## src/rtl/serial_csa_adder.sv

```systemverilog
// Multi-cycle WIDTH-bit adder: two bits per cycle through a carry-select slice.
// Optional signed-overflow output is enabled by defining SERIAL_CSA_OVF_EN.
module serial_csa_adder #(
    parameter int WIDTH = 8
) (
    input  logic             clock,
    input  logic             reset_n,
    input  logic             start,
    input  logic [WIDTH-1:0] op_a,
    input  logic [WIDTH-1:0] op_b,
    input  logic             cin,
    output logic             busy,
    output logic             done,
    output logic [WIDTH-1:0] sum,
`ifdef SERIAL_CSA_OVF_EN
    output logic             ovf,
`endif
    output logic             cout
);

    localparam int N  = WIDTH / 2;
    localparam int CW = (N > 1) ? $clog2(N) : 1;

    typedef enum logic [1:0] {
        IDLE,
        RUN,
        DONE
    } state_t;

    state_t           state;
    state_t           next_state;
    logic [WIDTH-1:0] opa_sh;
    logic [WIDTH-1:0] opb_sh;
    logic [WIDTH-1:0] res_sh;
    logic             carry;
    logic [CW-1:0]    cnt;

    logic             accept;
    logic             last;
    logic [1:0]       a2;
    logic [1:0]       b2;
    logic [2:0]       sel0;
    logic [2:0]       sel1;
    logic [1:0]       slice_s;
    logic             slice_c;
    logic [WIDTH+1:0] res_cat;
    logic [WIDTH-1:0] res_next;
`ifdef SERIAL_CSA_OVF_EN
    logic             msb_cin;
`endif

    assign accept = start && (state != RUN);
    assign last   = (cnt == CW'(N - 1));
    assign busy   = (state == RUN);
    assign done   = (state == DONE);

    always_comb begin
        next_state = state;
        case (state)
            IDLE:    if (start) next_state = RUN;
            RUN:     if (last) next_state = DONE;
            DONE:    next_state = start ? RUN : IDLE;
            default: next_state = IDLE;
        endcase
    end

    // Both carry hypotheses are formed up front; the registered carry picks one.
    always_comb begin
        a2       = opa_sh[1:0];
        b2       = opb_sh[1:0];
        sel0     = {1'b0, a2} + {1'b0, b2};
        sel1     = sel0 + 3'd1;
        {slice_c, slice_s} = carry ? sel1 : sel0;
        res_cat  = {slice_s, res_sh};
        res_next = res_cat[WIDTH+1:2];
`ifdef SERIAL_CSA_OVF_EN
        msb_cin  = carry ? (a2[0] | b2[0]) : (a2[0] & b2[0]);
`endif
    end

    always_ff @(posedge clock or negedge reset_n) begin
        if (!reset_n) state <= IDLE;
        else          state <= next_state;
    end

    always_ff @(posedge clock or negedge reset_n) begin
        if (!reset_n) begin
            opa_sh <= '0;
            opb_sh <= '0;
            res_sh <= '0;
            carry  <= 1'b0;
            cnt    <= '0;
            sum    <= '0;
            cout   <= 1'b0;
`ifdef SERIAL_CSA_OVF_EN
            ovf    <= 1'b0;
`endif
        end else if (accept) begin
            opa_sh <= op_a;
            opb_sh <= op_b;
            res_sh <= '0;
            carry  <= cin;
            cnt    <= '0;
        end else if (state == RUN) begin
            opa_sh <= opa_sh >> 2;
            opb_sh <= opb_sh >> 2;
            res_sh <= res_next;
            carry  <= slice_c;
            cnt    <= cnt + CW'(1);
            // Outputs move only on the completing edge so they hold through RUN.
            if (last) begin
                sum  <= res_next;
                cout <= slice_c;
`ifdef SERIAL_CSA_OVF_EN
                ovf  <= msb_cin ^ slice_c;
`endif
            end
        end
    end

endmodule
```

## config.mk

```make
export PLATFORM = ihp-sg13g2
export DESIGN_NAME = serial_csa_adder
export DESIGN_NICKNAME = d
export VERILOG_FILES = /design/src/rtl/serial_csa_adder.sv
export SDC_FILE = /design/constraint.sdc
export NUM_CORES = 1
export LEC_CHECK = 0
export ABC_CLOCK_PERIOD_IN_PS = 1100
export BUFFER_PORTS_ARGS = -buffer_cell sg13g2_buf_2
export CAP_MARGIN = 30
export CORE_MARGIN = 25
export CORE_UTILIZATION = 45
export DETAILED_ROUTE_END_ITERATION = 6
export GPL_ROUTABILITY_DRIVEN = 0
export HOLD_SLACK_MARGIN = 0.08
export PLACE_DENSITY = 0.68
export SYNTH_ARGS = -nofsm -noshare
export SYNTH_HDL_FRONTEND = slang
export SYNTH_SLANG_ARGS = --single-unit
```

## constraint.sdc

```tcl
create_clock -name clock -period 1.1 [get_ports clock]
set_input_delay 0.055 -clock clock [delete_from_list [all_inputs] [get_ports clock]]
set_output_delay 0.055 -clock clock [all_outputs]
set_load 0.005 [all_outputs]
```

## ihp-sg13g2_excerpts/config.mk

```make
# Some lines of ihp-sg13g2/config.mk
# The design's config.mk overrides what is set with ?=.
export DONT_USE_CELLS += \
sg13g2_lgcp_1 \
sg13g2_sighold \
sg13g2_slgcp_1 \
sg13g2_dfrbp_2
export CORE_MARGIN ?= 17.5
export PLACE_DENSITY ?= 0.65
export MIN_ROUTING_LAYER    ?= Metal2
export MAX_ROUTING_LAYER    ?= Metal5
```

## ihp-sg13g2_excerpts/tech.lef

```lef
# Some lines of ihp-sg13g2/lef/sg13g2_tech.lef
LAYER Metal2
  TYPE ROUTING ;
  DIRECTION VERTICAL ;
  PITCH 0.48 ;
  WIDTH 0.20 ;
END Metal2
LAYER Metal3
  TYPE ROUTING ;
  DIRECTION HORIZONTAL ;
  PITCH 0.42 ;
  WIDTH 0.20 ;
END Metal3
LAYER Metal4
  TYPE ROUTING ;
  DIRECTION VERTICAL ;
  PITCH 0.48 ;
  WIDTH 0.20 ;
END Metal4
LAYER Metal5
  TYPE ROUTING ;
  DIRECTION HORIZONTAL ;
  PITCH 0.42 ;
  WIDTH 0.20 ;
END Metal5
# Some lines of ihp-sg13g2/lef/sg13g2_stdcell.lef
SITE CoreSite
  CLASS CORE ;
  SIZE 0.48 BY 3.78 ;
END CoreSite
```

## ihp-sg13g2_excerpts/setRC.tcl

```tcl
# Some lines of ihp-sg13g2/setRC.tcl
# kohm/um and pF/um, for estimates until the routed wires are extracted.
set_layer_rc -layer Metal2 -resistance 2.53519E-03 -capacitance 1.69121E-04
set_layer_rc -layer Metal3 -resistance 1.54329E-03 -capacitance 1.82832E-04
set_layer_rc -layer Metal4 -resistance 6.31424E-04 -capacitance 1.66454E-04
set_layer_rc -layer Metal5 -resistance 6.84051E-04 -capacitance 8.57431E-05
set_wire_rc -signal -resistance 2.07259E-03 -capacitance 1.73072E-04
set_wire_rc -clock -resistance 2.48603E-03 -capacitance 1.44812E-04
```

## ihp-sg13g2_excerpts/cells.lib

```liberty
/* Excerpt of the cell library that the flow read, with its values unchanged. Cells: for some kinds
   of gate, the type with the most total area after synthesis of the first run. Some cells of the
   worst setup path after synthesis of the first run are included. Delay tables are given for some
   arcs of that path. Where several tables fit an arc's edges, the slowest sets its delay; tables
   that set no delay on this path are left out. Further tables are examples, with their first few
   index points only. Everything else is left out. */
/* ihp-sg13g2/lib/sg13g2_stdcell_typ_1p20V_25C.lib */
library (sg13g2_stdcell_typ_1p20V_25C) {
  delay_model : table_lookup;
  capacitive_load_unit (1,pf);
  leakage_power_unit : "1pW";
  time_unit : "1ns";
  voltage_unit : "1V";
  nom_temperature : 25;
  nom_voltage : 1.2;
  operating_conditions (sg13g2_stdcell_typ_1p20V_25C) {
    process : 1;
    temperature : 25;
    voltage : 1.2;
  }
  lu_table_template (TIMING_DELAY_7x7ds1) {
    variable_1 : input_net_transition;
    variable_2 : total_output_net_capacitance;
  }
  power_lut_template (passive_POWER_7x1ds1) {
    variable_1 : input_transition_time;
  }
  cell (sg13g2_a21oi_1) {
    area : 9.072;
    cell_leakage_power : 114.477;
    pin (Y) {
      direction : "output";
      function : "!((A1*A2)+B1)";
      max_capacitance : 0.3;
    }
    pin (A1) {
      direction : "input";
      capacitance : 0.00301392;
    }
    pin (A2) {
      direction : "input";
      capacitance : 0.00304949;
    }
    pin (B1) {
      direction : "input";
      capacitance : 0.00287829;
    }
  }
  cell (sg13g2_dfrbpq_1) {
    area : 48.9888;
    cell_leakage_power : 510.516;
    pin (Q) {
      direction : "output";
      function : "IQ";
      max_capacitance : 0.3;
    }
    pin (CLK) {
      direction : "input";
      capacitance : 0.00276968;
      internal_power () {
        rise_power (passive_POWER_7x1ds1) {
          index_1 ("0.0186, 0.0966");
          values ( \
            "0.0110468, 0.0106605" \
          );
        }
      }
    }
    pin (D) {
      direction : "input";
      capacitance : 0.00141962;
    }
    pin (RESET_B) {
      direction : "input";
      capacitance : 0.00508666;
    }
    ff (IQ,IQN) {
      clear : "RESET_B'";
      clocked_on : "CLK";
      next_state : "D";
    }
  }
  cell (sg13g2_inv_2) {
    area : 7.2576;
    pin (Y) {
      direction : "output";
      function : "!(A)";
      max_capacitance : 0.6;
      timing () {
        related_pin : "A";
        timing_sense : negative_unate;
        timing_type : combinational;
        cell_rise (TIMING_DELAY_7x7ds1) {
          index_1 ("0.0186, 0.0966, 0.174, 0.3294, 0.6408, 1.263, 2.5074");
          index_2 ("0.001, 0.0468, 0.078, 0.1296, 0.216, 0.36, 0.6");
          values ( \
            "0.0178818, 0.0843021, 0.127549, 0.198992, 0.318416, 0.517816, 0.849262", \
            "0.0336635, 0.126716, 0.171697, 0.243441, 0.362913, 0.562381, 0.893961", \
            "0.0413265, 0.160105, 0.210484, 0.285225, 0.40538, 0.604393, 0.936297", \
            "0.0504743, 0.212087, 0.275556, 0.362528, 0.490817, 0.692684, 1.02415", \
            "0.0607632, 0.287058, 0.372857, 0.486796, 0.641531, 0.862875, 1.20346", \
            "0.0707555, 0.383972, 0.507, 0.661913, 0.86813, 1.14253, 1.5285", \
            "0.0768273, 0.504002, 0.678295, 0.903117, 1.18919, 1.56176, 2.05379" \
          );
        }
      }
    }
    pin (A) {
      direction : "input";
      capacitance : 0.00567488;
    }
  }
  cell (sg13g2_mux2_1) {
    area : 18.144;
    pin (X) {
      direction : "output";
      function : "(!S*A0)+(S*A1)";
      max_capacitance : 0.3;
      timing () {
        related_pin : "S";
        timing_sense : negative_unate;
        timing_type : combinational;
        when : "(A0 * !A1)";
        cell_rise (TIMING_DELAY_7x7ds1) {
          index_1 ("0.0186, 0.0966, 0.174, 0.3294, 0.6408, 1.263, 2.5074");
          index_2 ("0.001, 0.0234, 0.039, 0.0648, 0.108, 0.18, 0.3");
          values ( \
            "0.115562, 0.184804, 0.228487, 0.300162, 0.420002, 0.619189, 0.950864", \
            "0.148863, 0.218209, 0.261906, 0.333675, 0.453421, 0.652689, 0.984593", \
            "0.169573, 0.238893, 0.282511, 0.354227, 0.473924, 0.673092, 1.00505", \
            "0.198968, 0.268352, 0.312032, 0.383808, 0.503451, 0.702602, 1.03451", \
            "0.239616, 0.309238, 0.352924, 0.424786, 0.544443, 0.743686, 1.07545", \
            "0.291374, 0.361519, 0.405289, 0.477068, 0.596893, 0.796155, 1.12786", \
            "0.354329, 0.426147, 0.46997, 0.541779, 0.661602, 0.861093, 1.19323" \
          );
        }
      }
    }
    pin (A0) {
      direction : "input";
      capacitance : 0.00278055;
    }
    pin (A1) {
      direction : "input";
      capacitance : 0.00288461;
    }
    pin (S) {
      direction : "input";
      capacitance : 0.00505031;
    }
  }
  cell (sg13g2_o21ai_1) {
    area : 9.072;
    cell_leakage_power : 126.64;
    pin (Y) {
      direction : "output";
      function : "!((A1+A2)*B1)";
      max_capacitance : 0.3;
    }
    pin (A1) {
      direction : "input";
      capacitance : 0.00337155;
    }
    pin (A2) {
      direction : "input";
      capacitance : 0.0033406;
    }
    pin (B1) {
      direction : "input";
      capacitance : 0.00320963;
    }
  }
}
```

Word-level counts from Yosys, hierarchy flattened --
Index checks and enable logic that the tools add are counted.
Storage, ports and cells: bits in registers 38, bits of input ports 20, word-level logic and storage cells 38
Operators by class: add/subtract/negate cells 3, equality and inequality tests 6, mux-type cells 15, bitwise logic cells 1, reduce and logical (&&, ||, !) cells 5
Operators with widths (number):
- $mux W8 | 6
- $mux W2 | 4
- $pmux W2 S3 | 1
- $eq A2 B2 Y1 const B | 2
- $ne A2 B1 Y1 const B | 2
- $add A2 B2 Y3 | 1
- $add A3 B1 Y3 const B | 1
- $mux W1 | 3
- $mux W3 | 1
- $reduce_and A3 Y1 | 1
- $add A2 B1 Y2 const B | 1
- $eq A2 B1 Y1 const B | 1
- $logic_not A2 Y1 | 1
- $ne A2 B2 Y1 const B | 1
- $reduce_and A2 Y1 | 1
- $reduce_bool A2 Y1 | 1
- $logic_and A1 B1 Y1 | 1
- $not A1 Y1 | 1

Longest topological paths before layout --
Gate-level depths: netlist of the first run.
depth in word-level cells 5, mapped depth 6, mapped depth without buffers 5

Worst setup path after synthesis of the first run --
No wires, ideal clock.
path type register to register, start register state[1], end register sum[0], library setup time 0.118 ns, arrival time 0.706 ns, data required time 0.982 ns, slack 0.276 ns, stages on the path, launching flop included 6, buffers on the path 1, period minus slack after synthesis 0.824 ns, cell sequence dfrbpq_1 > nand2b_2 > inv_2 > nand3_1 > buf_4 > mux2_1
On the way: word-level cells in the longest chain between the ends 4, elaborated cells between the ends (all ways) 5, those cells by class eq/ne: 2; bitwise: 1; reduce/logical: 2
Ends and longest elaborated chain:
- from (decl) | RTL line 30 | state_t state;
- from (signal assigned) | RTL line 83 | else state <= next_state;
- $ne A2 B1 Y1 | RTL line 52 | assign accept = start && (state != RUN);
- $logic_and A1 B1 Y1 | RTL line 52
- $not A1 Y1 (no line)
- $reduce_and A3 Y1 (no line) (*)
- to (signal assigned) | RTL line 112 | sum <= res_next;
- to (decl) | RTL line 14 | output logic [WIDTH-1:0] sum,
Mark *: on every way between the ends. The rest lies on a longest branch, timed or not. A chain may end at the register's enable or synchronous reset.

Worst setup path after layout of the first run --
start register state[1], end output port busy
On the way: word-level cells in the longest chain between the ends 1
Ends and longest elaborated chain:
- $eq A2 B1 Y1 | RTL line 54 | assign busy = (state == RUN);
- to (decl) | RTL line 12 | output logic busy,
Every way passes these cells.

Use of the excerpt's cells after synthesis of the first run --
Instances and area:
- dfrbpq_1 | number 36, area of all instances 1763.6 um^2
- o21ai_1 | number 22, area of all instances 199.6 um^2
- a21oi_1 | number 21, area of all instances 190.5 um^2
- mux2_1 | number 8, area of all instances 145.2 um^2
- inv_2 | number 1, area of all instances 7.3 um^2
- types not in the excerpt (15) | number 72, area of all instances 625.9 um^2
- total | number 160, area of all instances 2932.0 um^2

Cell delays on the worst setup path before layout of the first run --
No wires, ideal clock.
Launch: path type register to register, clock arrival at the launching flip-flop 0.0000 ns
Arc by arc:
- dfrbpq_1 | pins CLK -> Q, edge in and out rise -> fall, input slew 0.0000 ns, output load 0.0072 pF, arc delay 0.1605 ns
- nand2b_2 | pins A_N -> Y, edge in and out fall -> fall, input slew 0.0323 ns, output load 0.0205 pF, arc delay 0.1352 ns
- inv_2 | pins A -> Y, edge in and out fall -> rise, input slew 0.0790 ns, output load 0.0156 pF, arc delay 0.0579 ns
- nand3_1 | pins C -> Y, edge in and out rise -> fall, input slew 0.0491 ns, output load 0.0064 pF, arc delay 0.1001 ns
- buf_4 | pins A -> X, edge in and out fall -> fall, input slew 0.0838 ns, output load 0.0420 pF, arc delay 0.1225 ns
- mux2_1 | pins S -> X, edge in and out fall -> rise, input slew 0.0478 ns, output load 0.0014 pF, arc delay 0.1293 ns
At the end point: arrival time 0.7056 ns, data required time 0.9821 ns, slack 0.2765 ns

==> reports/summary.txt, run 1 <==
outcome = finished clean
post-route clock period utilization = 0.913
largest cells by area after synthesis = dfrbpq_1 (60%), o21ai_1 (6.8%), a21oi_1 (6.5%), nand2_1 (5.7%), mux2_1 (5.0%)
vias in the first global route = 1329
least setup slack across all paths after layout = 0.0953 ns
average wire length per cell after detail routing = 22.9 microns
WHS Path Cells = 3
post-synthesis register bit count = 36
Syn-to-layout area delta = 27.3%
insertion delay to the later sink of the worst-skew pair = 0.22 ns
total grt overflow = 0
fraction of layout instances using a drive strength above 1 = 0.195
Synth Cell Area = 0.00293 sq mm
data arrival at the endpoint of the critical path = 0.95 ns
power density normalized to cell area = 1210 mW/mm^2
filler instances = 319
Data required, critical path = 1.04 ns
Core Area = 0.00606 sq mm
Final min period = 1.00 ns
post-CTS clock slew at the launch and capture registers of the worst setup and hold paths = 0.04 ns
Static Leak = 170 nW
CTS Buffer Depth = 2
hold path endpoint = carry
count of final setup violators = 0
number of distinct standard cells referenced by the synthesized netlist = 20
sequential-to-total area share from yosys stat = 0.602
sum of negative setup slack = 0 ns
max-fanout violation count = 0
CP max stage cell = dfrbpq_1
number of vias after detailed routing = 1340
normalized max-slew margin = 0.911
wire length reported by the detailed router = 5300 microns
xor and xnor fraction of the mapped netlist area = 0.0198
startpoint of the most critical register-to-register path = state[1]
number of buffers created by CTS = 9
Iteration-0 DRC Markers = 64
remaining routing DRC violations = 0
H-tree level count = 3
first-pass iteration count of the detailed router = 4
fin nets = 249
CP bufs+invs = 4
total half-perimeter wirelength after legalization and detailed placement = 4060 microns
number of port buffers = 30
cells after synthesis = 160
first-pass GRT wire length = 8560 microns
Via density = 5.80
worst vdd rail ir drop = 9670 uV
Critical Setup Path Class = register to output port
TritonCTS clock tree = built
Initial Utilization = 0.484
number of warnings printed during yosys synthesis = 1
largest family of logic cells by synthesized area = simple AND/OR/NAND/NOR gates
clock skew = 0.00317 ns
# IOs = 31
area share of the largest cell type after synthesis = 0.602
slew at the pin with the worst max-slew slack = 0.222 ns
slowest stage delay, CP = 0.19 ns
power consumption = 0.00451 W
initial antenna violation count = 0
reg-to-reg setup timing slack = 0.1 ns
depth of the worst register-to-register path = 5
mux contribution to synthesized area = 0.0495
number of tapcells = 0
predominant post-synthesis flop cell = dfrbpq_1
CTS root buf = buf_4
Post-synth top cells = dfrbpq_1 (36), nand2_1 (23), o21ai_1 (22)
number of pins exceeding their max-slew limit in the final report = 0
die boundary width = 131 microns
compound-cell area share of the yosys netlist = 0.145
maximum number of pins on one net before global-route repair = 9
antenna diode instance count = 0
net count after synthesis = 180
cell repeated most along the worst path = buf_4
pre-CTS setup slack = 0.0893 ns
simple-gate share of the synthesized area = 0.150
total track usage = 0.0451
most repeated cell in the gate-level netlist after synthesis = dfrbpq_1
unrepaired setup endpoints after global routing = no
sort of element at the start of the critical path = register
reg-to-reg endpoint = sum[2]
area of the die = 0.0171 sq mm
Syn Area/Cell = 18.3 sq um
kind of cell adding the most delay to the critical path = buffers and inverters
Fin. Hold Viols = 0
list of cells traversed by the critical path = nand2b_2, inv_4, buf_4, buf_4, buf_2
nature of the critical path endpoint = output port
vertical die dimension = 131 microns
Antenna Nets Post-Route = 0
hold_sp = cin
Max Cap Viol = 0
worst-path maximum fanout = 8
row count = 20
library cell occupying the most area in the post-synthesis netlist = dfrbpq_1
number of sinks driven by the clock tree = 36
peak clock frequency supported by timing = 0.995 GHz
class of the worst hold path = input port to register
## what timing repair did
| item | CTS | global route |
|---|---|---|
| endpoints found under the setup margin | 1 | 8 |
| hold endpoints to repair | 17 | 0 |
| setup buffers | 0 | 0 |
| hold buffers | 17 | 0 |
| gates cloned | 0 | 0 |
| resized for setup | 2 | 5 |
## routing by layer
metal / part of all wire / track usage / up-vias / wire length [microns]
Metal1: - / - / 708 / -
Metal2: 0.55 / 0.119 / 608 / 2920
Metal3: 0.43 / 0.0671 / 24 / 2280
Metal4: 0.018 / 0 / 0 / 94
Metal5: 0 / 0 / - / 0
## flip-flops by register name, indices dropped and copies added, names as in the netlist
| signal | cells |
|---|---|
| carry | 1 |
| cnt | 2 |
| cout | 1 |
| opa_sh | 8 |
| opb_sh | 8 |
| res_sh | 6 |
| state | 2 |
| sum | 8 |
## final cells by class
| cell class | instances | area [sq um] | share of cell area |
|---|---|---|---|
| clock buffer | 9 | 131 | 0.0350 |
| clock inverter | 4 | 21.8 | 0.00583 |
| inverter | 3 | 21.8 | 0.00583 |
| multi-input combinational | 111 | 1070 | 0.286 |
| sequential | 36 | 1760 | 0.473 |
| timing repair buffer | 68 | 726 | 0.194 |
## worst max-delay path by stage
| stage | startpoint | slack (ns) | cells past startpoint | end |
|---|---|---|---|---|
| 6_report | state[1] | 0.1 | 5 | busy |
| 5_1_grt | state[1] | 0.007 | 5 | busy |
| 4_1_cts | state[1] | 0.04 | 5 | busy |
| 3_5_place_dp | state[1] | 0.09 | 5 | sum[2] |
| 3_3_place_gp | state[1] | 0.14 | 5 | sum[2] |
| 2_1_floorplan | state[1] | 0.28 | 5 | sum[0] |
## kinds of logic after synthesis
logic type                count (synthesis)
buffers and inverters                    13
and+or+nand+nor                          53
DFF                                      36
muxes                                     8
xor gates and xnor gates                  4
AOI/OAI and AO/OA                        46
## through the flow
step,utilization,hold slack (ns),cells,area (sq um)
floorplan,-,0.152,160,2930
global placement,0.541,0.234,201,3280
detailed placement,0.541,0.242,201,3280
CTS,0.612,0.0838,231,3710
global route,0.616,0.0902,231,3730
finish,0.616,0.0811,231,3730
## layout by cell type, fill, tap and decap left out
master and n:
a21o_1 1, a21oi_1 21, a22oi_1 2, buf_1 17, buf_2 31, buf_4 12
dfrbpq_1 36, dlygate4sd3_1 17, inv_1 6, inv_4 1, mux2_1 8, nand2_1 23
nand2b_1 9, nand2b_2 1, nand3_1 1, nand3b_1 1, nor2_1 4, nor2b_1 14
o21ai_1 22, xnor2_1 3, xor2_1 1
## worst reg2reg max path: stages, from the launching register on
cell and delay [ns]:
dfrbpq_1 0.19, nand2b_2 0.17, inv_4 0.05, nand3_1 0.17, buf_4 0.16, mux2_1 0.14
## power by group
group	total, W	internal [W]	switching (W)
registers	0.00273	0.00251	0.000219
logic	0.00117	0.000610	0.000561
clock network	0.000613	0.000310	0.000302
No activity file was read; power rests on OpenSTA's default activity.
==> run 2, diff against run 1 <==
Settings changed: ABC_AREA set to 1.
==> run 2 against run 1 <==
Against the previous run: worst hold slack improved by 0.21 ns; clock skew rose by 0.0010 ns; via count down 1.6%; wire length fell by 1.6%; sequential share of layout area increased by 0.84 points; combinational power is 5% lower; utilization decreased by 0.34 points; sequential cell count stayed put; synthesized cell count is 7.5% higher; highest routed layer unchanged.
==> reports/summary.txt, run 2 <==
row count = 20 (unchanged)
Max Cap Viol = 0 (unchanged)
remaining routing DRC violations = 0 (unchanged)
reg-to-reg endpoint = sum[0] (was sum[2])
cell total after placement = 211 (was 201)
Iteration-0 DRC Markers = 64 (unchanged)
initial antenna violation count = 0 (unchanged)
CTS Buffer Depth = 2 (unchanged)
Synth Cell Area = 0.00288 sq mm (was 0.00293 sq mm)
net count after synthesis = 192 (was 180)
area of the die = 0.0169 sq mm (was 0.0171 sq mm)
Antenna Nets Post-Route = 0 (unchanged)
predominant post-synthesis flop cell = dfrbpq_1 (unchanged)
slowest stage delay, CP = 0.22 ns (was 0.19 ns)
sort of element at the start of the critical path = register (unchanged)
peak clock frequency supported by timing = 0.987 GHz (was 0.995 GHz)
number of warnings printed during yosys synthesis = 1 (unchanged)
Syn-to-layout area delta = 27.3% (about the same)
Syn Area/Cell = 16.7 sq um (was 18.3 sq um)
worst vdd rail ir drop = 8890 uV (was 9670 uV)
Post-synth top cells = nand2_1 (61), dfrbpq_1 (36), o21ai_1 (18) (was dfrbpq_1 (36), nand2_1 (23), o21ai_1 (22))
Static Leak = 167 nW (was 170 nW)
fraction of layout instances using a drive strength above 1 = 0.210 (was 0.195)
cells after synthesis = 172 (was 160)
hold_sp = sum[2] (was cin)
insertion delay to the later sink of the worst-skew pair = 0.22 ns (about the same)
number of tapcells = 0 (unchanged)
final hold slack = 0.291 ns (was 0.0811 ns)
Routed Metal2 length = 2810 microns (was 2920 microns)
Core Area = 0.00599 sq mm (was 0.00606 sq mm)
final instance area = 0.00367 sq mm (was 0.00373 sq mm)
clock skew = 0.00421 ns (was 0.00317 ns)
startpoint of the most critical register-to-register path = state[0] (was state[1])
placed instance area = 0.00320 sq mm (was 0.00328 sq mm)
Fin. Hold Viols = 0 (unchanged)
H-tree level count = 3 (unchanged)
count of final setup violators = 0 (unchanged)
number of buffers created by CTS = 9 (unchanged)
Final min period = 1.01 ns (was 1.00 ns)
WHS Path Cells = 2 (was 3)
largest cells by area after synthesis = dfrbpq_1 (61%), nand2_1 (15%), o21ai_1 (5.7%), nand3_1 (4.7%), inv_1 (3.2%) (was dfrbpq_1 (60%), o21ai_1 (6.8%), a21oi_1 (6.5%), nand2_1 (5.7%), mux2_1 (5.0%))
slew at the pin with the worst max-slew slack = 0.236 ns (was 0.222 ns)
wire length reported by the detailed router = 5210 microns (was 5300 microns)
most repeated cell in the gate-level netlist after synthesis = nand2_1 (was dfrbpq_1)
area share of the largest cell type after synthesis = 0.613 (was 0.602)
list of cells traversed by the critical path = nand2_2, inv_2, buf_2, buf_4, buf_2 (was nand2b_2, inv_4, buf_4, buf_4, buf_2)
unrepaired setup endpoints after global routing = no (unchanged)
first-pass GRT wire length = 8630 microns (was 8560 microns)
die boundary width = 130 microns (was 131 microns)
post-route clock period utilization = 0.921 (was 0.913)
total half-perimeter wirelength after legalization and detailed placement = 3920 microns (was 4060 microns)
post-CTS clock slew at the launch and capture registers of the worst setup and hold paths = 0.04 ns (about the same)
antenna diode instance count = 0 (unchanged)
number of sinks driven by the clock tree = 36 (unchanged)
TritonCTS clock tree = built (unchanged)
outcome = finished clean (unchanged)
vias in the first global route = 1420 (was 1329)
most used cells in the layout excluding fill and tap cells = nand2_1 (61), dfrbpq_1 (36), buf_2 (32) (was dfrbpq_1 (36), buf_2 (31), nand2_1 (23))
power consumption = 0.00445 W (was 0.00451 W)
class of the worst hold path = register to register (was input port to register)
first-pass iteration count of the detailed router = 4 (unchanged)
sum of negative setup slack = 0 ns (unchanged)
number of pins exceeding their max-slew limit in the final report = 0 (unchanged)
total grt overflow = 0 (unchanged)
depth of the worst register-to-register path = 4 (was 5)
Critical Setup Path Class = register to output port (unchanged)
number of port buffers = 30 (unchanged)
count of placed standard cells in the final layout, fillers left out = 243 (was 231)
data arrival at the endpoint of the critical path = 0.96 ns (was 0.95 ns)
hold path endpoint = sum[2] (was carry)
post-CTS setup repair buffer count = 0 (unchanged)
power density normalized to cell area = 1210 mW/mm^2 (about the same)
Initial Utilization = 0.481 (was 0.484)
# IOs = 31 (unchanged)
sequential-to-total area share from yosys stat = 0.613 (was 0.602)
reg-to-reg setup timing slack = 0.13 ns (was 0.1 ns)
CP max stage cell = dfrbpq_1 (unchanged)
most common cell after layout, fill and taps aside = nand2_1 (was dfrbpq_1)
Data required, critical path = 1.04 ns (about the same)
maximum number of pins on one net before global-route repair = 9 (unchanged)
number of vias after detailed routing = 1318 (was 1340)
normalized max-slew margin = 0.906 (was 0.911)
Via density = 5.42 (was 5.80)
amount of wire on Metal3 after detailed routing = 2320 microns (was 2280 microns)
max-fanout violation count = 0 (unchanged)
CTS root buf = buf_4 (unchanged)
number of distinct standard cells referenced by the synthesized netlist = 18 (was 20)
Largest regs = opa_sh (8), opb_sh (8), sum (8) (unchanged)
worst-path maximum fanout = 7 (was 8)
post-synthesis register bit count = 36 (unchanged)
vertical die dimension = 130 microns (was 131 microns)
total track usage = 0.0451 (about the same)
timing startpoint of the critical path = state[0] (was state[1])
uppermost layer routed = Metal4 (unchanged)
nature of the critical path endpoint = output port (unchanged)
cell repeated most along the worst path = buf_2 (was buf_4)
sum of Metal4 wire segment lengths after detailed routing = 80 microns (was 94 microns)
average wire length per cell after detail routing = 21.5 microns (was 22.9 microns)
library cell occupying the most area in the post-synthesis netlist = dfrbpq_1 (unchanged)
fin nets = 261 (was 249)
## run 2: cell types whose count changed after synthesis, sizes merged, moves of 4 or more
cell	previous run	this run
mux2	8	2
nor2b	14	0
nand3	1	15
a21oi	21	2
o21ai	22	18
buf	10	5
nand2	23	62
inv	3	20
nand2b	10	0
## run 2: worst max-delay path, delay by kind of cell, from the launching register on
family | cells | cell delay (ns)
flip-flops | 1 | 0.22
buffers and inverters | 4 | 0.41
AND/OR/NAND/NOR | 1 | 0.10
## run 2: timing repair
action,in CTS,in global routing
hold buffers,19,0
pin swaps,0,0
setup endpoints to repair,1,1
cloned,0,0
hold endpoints to repair,23,0
resized for setup,1,2
## run 2: layout make-up
class,instances,area (sq um)
clock buffers,9,131
repair buffers,63,695
flip-flops and latches,36,1760
fillers,324,2320
inverters,20,122
clock inverters,4,21.8
multi-input cells,111,934
## run 2: logic make-up after synthesis
| group | after synthesis | synth area share |
|---|---|---|
| compound gates | 23 | 0.0743 |
| mux | 2 | 0.0139 |
| simple gates | 85 | 0.231 |
| flops | 36 | 0.613 |
| buf+inv | 25 | 0.0630 |
| xor+xnor | 1 | 0.00504 |
## run 2: per-stage QoR
stage / util / setup WS [ns]
after floorplan: - / 0.255
after global routing: 0.612 / 0.00685
final: 0.612 / 0.0870
after detailed placement: 0.534 / 0.142
after global placement: 0.534 / 0.166
after CTS: 0.611 / 0.0129
## run 2: how the worst max path moves through the flow
stage / to
final: busy
after global placement: sum[1]
after CTS: busy
after global routing: busy
after floorplan: sum[6]
after detailed placement: opb_sh[2]
## run 2: power by group
group	switching [W]	total, W	internal, W
Sequential	0.000184	0.00272	0.00254
Clock	0.000301	0.000611	0.000310
Combinational	0.000627	0.00111	0.000487
## run 2: metal layers
layer / global-route usage / vias to the layer above
Metal1: - / 715
Metal2: 0.113 / 588
Metal3: 0.0715 / 15
Metal4: 0 / 0
Metal5: 0 / -
==> run 3, diff against run 2 <==
Settings changed: CTS_BUF_LIST set to sg13g2_buf_8, GPL_TIMING_DRIVEN set to 0, HOLD_SLACK_MARGIN 0.08 to unset.
==> run 3 against run 2 <==
Against the previous run: via count down 1.2%; global-route usage up 0.075 points; worst hold slack worse by 0.23 ns; sequential cell count stayed put; count of clock-buffer cells in the layout is the same; largest power group unchanged.
==> reports/summary.txt, run 3 (synthesized netlist as in run 2, its figures left out) <==
Via density = 5.59 (was 5.42)
post-CTS clock slew at the launch and capture registers of the worst setup and hold paths = 0.03 ns (was 0.04 ns)
reg-to-reg endpoint = opb_sh[4] (was sum[0])
internal power of the cells = 0.00367 W (was 0.00334 W)
Sw Pwr = 0.00121 W (was 0.00111 W)
part of the total power dissipated in the clock network = 0.201 (was 0.137)
clock skew = 0.00284 ns (was 0.00421 ns)
nature of the critical path endpoint = register (was output port)
final instance area = 0.00353 sq mm (was 0.00367 sq mm)
Worst path depth = 9 (was 5)
Core Area = 0.00599 sq mm (unchanged)
class of the worst hold path = input port to register (was register to register)
Largest regs = opa_sh (8), opb_sh (8), sum (8) (unchanged)
pre-CTS setup slack = -0.165 ns (was 0.142 ns)
Logic pwr share = 0.241 (was 0.251)
Static Leak = 171 nW (was 167 nW)
number of vias after detailed routing = 1302 (was 1318)
# IOs = 31 (unchanged)
fin nets = 251 (was 261)
wire length reported by the detailed router = 5400 microns (was 5210 microns)
CP endpoint = opb_sh[4] (was busy)
number of tapcells = 0 (unchanged)
CP max stage cell = dfrbpq_1 (unchanged)
final hold slack = 0.0592 ns (was 0.291 ns)
cell repeated most along the worst path = buf_2 (unchanged)
Critical Setup Path Class = register to register (was register to output port)
Antenna Nets Post-Route = 0 (unchanged)
least setup slack across all paths after layout = 0.0995 ns (was 0.0870 ns)
area of the die = 0.0169 sq mm (unchanged)
total half-perimeter wirelength after legalization and detailed placement = 4070 microns (was 3920 microns)
outcome = finished clean (unchanged)
power density normalized to cell area = 1380 mW/mm^2 (was 1210 mW/mm^2)
vias in the first global route = 1380 (was 1420)
first-pass iteration count of the detailed router = 4 (unchanged)
placed instance area = 0.00324 sq mm (was 0.00320 sq mm)
post-route clock period utilization = 0.910 (was 0.921)
max-fanout violation count = 0 (unchanged)
number of buffers created by CTS = 9 (unchanged)
timing startpoint of the critical path = state[1] (was state[0])
Iteration-0 DRC Markers = 48 (was 64)
hold_sp = op_b[7] (was sum[2])
sort of element at the start of the critical path = register (unchanged)
startpoint of the most critical register-to-register path = state[1] (was state[0])
number of port buffers = 30 (unchanged)
reg-to-reg setup timing slack = 0.1 ns (was 0.13 ns)
maximum number of pins on one net before global-route repair = 9 (unchanged)
Max Cap Viol = 0 (unchanged)
kind of cell adding the most delay to the critical path = buffers and inverters (unchanged)
total grt overflow = 0 (unchanged)
slew at the pin with the worst max-slew slack = 0.224 ns (was 0.236 ns)
list of cells traversed by the critical path = inv_4, nand2_2, inv_2, buf_4, nor2_2, buf_2, buf_2, nand2_1, nand3_1 (was nand2_2, inv_2, buf_2, buf_4, buf_2)
initial antenna violation count = 0 (unchanged)
average wire length per cell after detail routing = 23.2 microns (was 21.5 microns)
Fin. Hold Viols = 0 (unchanged)
most used cells in the layout excluding fill and tap cells = nand2_1 (61), buf_2 (39), dfrbpq_1 (36) (was nand2_1 (61), dfrbpq_1 (36), buf_2 (32))
first-pass GRT wire length = 8490 microns (was 8630 microns)
insertion delay to the later sink of the worst-skew pair = 0.17 ns (was 0.22 ns)
antenna diode instance count = 0 (unchanged)
H-tree level count = 3 (unchanged)
power consumption = 0.00488 W (was 0.00445 W)
slowest stage delay, CP = 0.18 ns (was 0.22 ns)
worst-path maximum fanout = 8 (was 7)
WHS Path Cells = 3 (was 2)
row count = 20 (unchanged)
TritonCTS clock tree = built (unchanged)
die boundary width = 130 microns (unchanged)
remaining routing DRC violations = 0 (unchanged)
number of sinks driven by the clock tree = 36 (unchanged)
sequential fraction of design power = 0.558 (was 0.612)
Initial Utilization = 0.481 (unchanged)
sum of negative setup slack = 0 ns (unchanged)
CP bufs+invs = 5 (was 4)
count of hold-fix buffers inserted at cts = 0 (was 19)
most common cell after layout, fill and taps aside = nand2_1 (unchanged)
normalized max-slew margin = 0.911 (was 0.906)
Final min period = 1.00 ns (was 1.01 ns)
depth of the worst register-to-register path = 9 (was 4)
CTS Buffer Depth = 2 (unchanged)
fraction of layout instances using a drive strength above 1 = 0.253 (was 0.210)
CTS root buf = buf_8 (was buf_4)
sw frac = 0.248 (was 0.250)
count of final setup violators = 0 (unchanged)
data arrival at the endpoint of the critical path = 1.04 ns (was 0.96 ns)
total track usage = 0.0458 (was 0.0451)
unrepaired setup endpoints after global routing = no (unchanged)
number of pins exceeding their max-slew limit in the final report = 0 (unchanged)
Syn-to-layout area delta = 22.7% (was 27.3%)
peak clock frequency supported by timing = 0.999 GHz (was 0.987 GHz)
Data required, critical path = 1.14 ns (was 1.04 ns)
worst vdd rail ir drop = 15000 uV (was 8890 uV)
vertical die dimension = 130 microns (unchanged)
[run 3: changes by cell type in the layout (fill, tap and decap cells not counted), sizes merged]
cell / previous run / this run
dlygate4sd3: 19 / 0
buf: 53 / 62
[run 3: timing repair]
item / CTS / global route
cloned: 0 / 0
gates resized for setup: 4 / 2
setup buffers: 4 / 2
setup endpoints to repair: 24 / 16
pin swaps: 3 / 1
[run 3: tightest hold or removal path, delay by kind of cell]
kind	cells	cell delay (ns)
compound gates	1	0.05
buf+inv	2	0.09
[run 3: worst min path at each step]
stage / slack [ns] / to
2_1_floorplan: 0.15 / carry
4_1_cts: 0.05 / opb_sh[7]
6_report: 0.06 / opb_sh[7]
3_3_place_gp: 0.23 / opa_sh[6]
3_5_place_dp: 0.23 / opb_sh[7]
5_1_grt: 0.06 / opb_sh[7]
[run 3: power by group through the flow]
| stage | registers [W] | logic, W | clock network, W |
|---|---|---|---|
| global route | 0.00277 | 0.00134 | 0.00106 |
| CTS | 0.00273 | 0.00116 | 0.000996 |
| finish | 0.00272 | 0.00117 | 0.000981 |
| detailed placement | 0.00274 | 0.00112 | 0 |
| floorplan | 0.00270 | 0.000711 | 0 |
| global placement | 0.00273 | 0.00103 | 0 |
[run 3: cell type report]
cell class	instances	area, sq um
timing repair buffer	48	419
clock buffer	9	212
fill	339	2450
clock inverter	4	21.8
inverter	20	122
buffer	5	59.9
multi-input combinational	111	934
sequential	36	1760
[run 3: per-layer routing]
layer / share of wire / routed length [microns] / GRT usage
Metal5: 0 / 0 / 0
Metal4: 0.018 / 97 / 0
Metal3: 0.45 / 2440 / 0.0753
Metal2: 0.53 / 2860 / 0.112
[run 3: through the flow]
| stage | util | instances |
|---|---|---|
| 2_1_floorplan | - | 172 |
| 3_3_place_gp | 0.526 | 202 |
| 3_5_place_dp | 0.541 | 214 |
| 4_1_cts | 0.586 | 231 |
| 5_1_grt | 0.590 | 233 |
| 6_report | 0.590 | 233 |
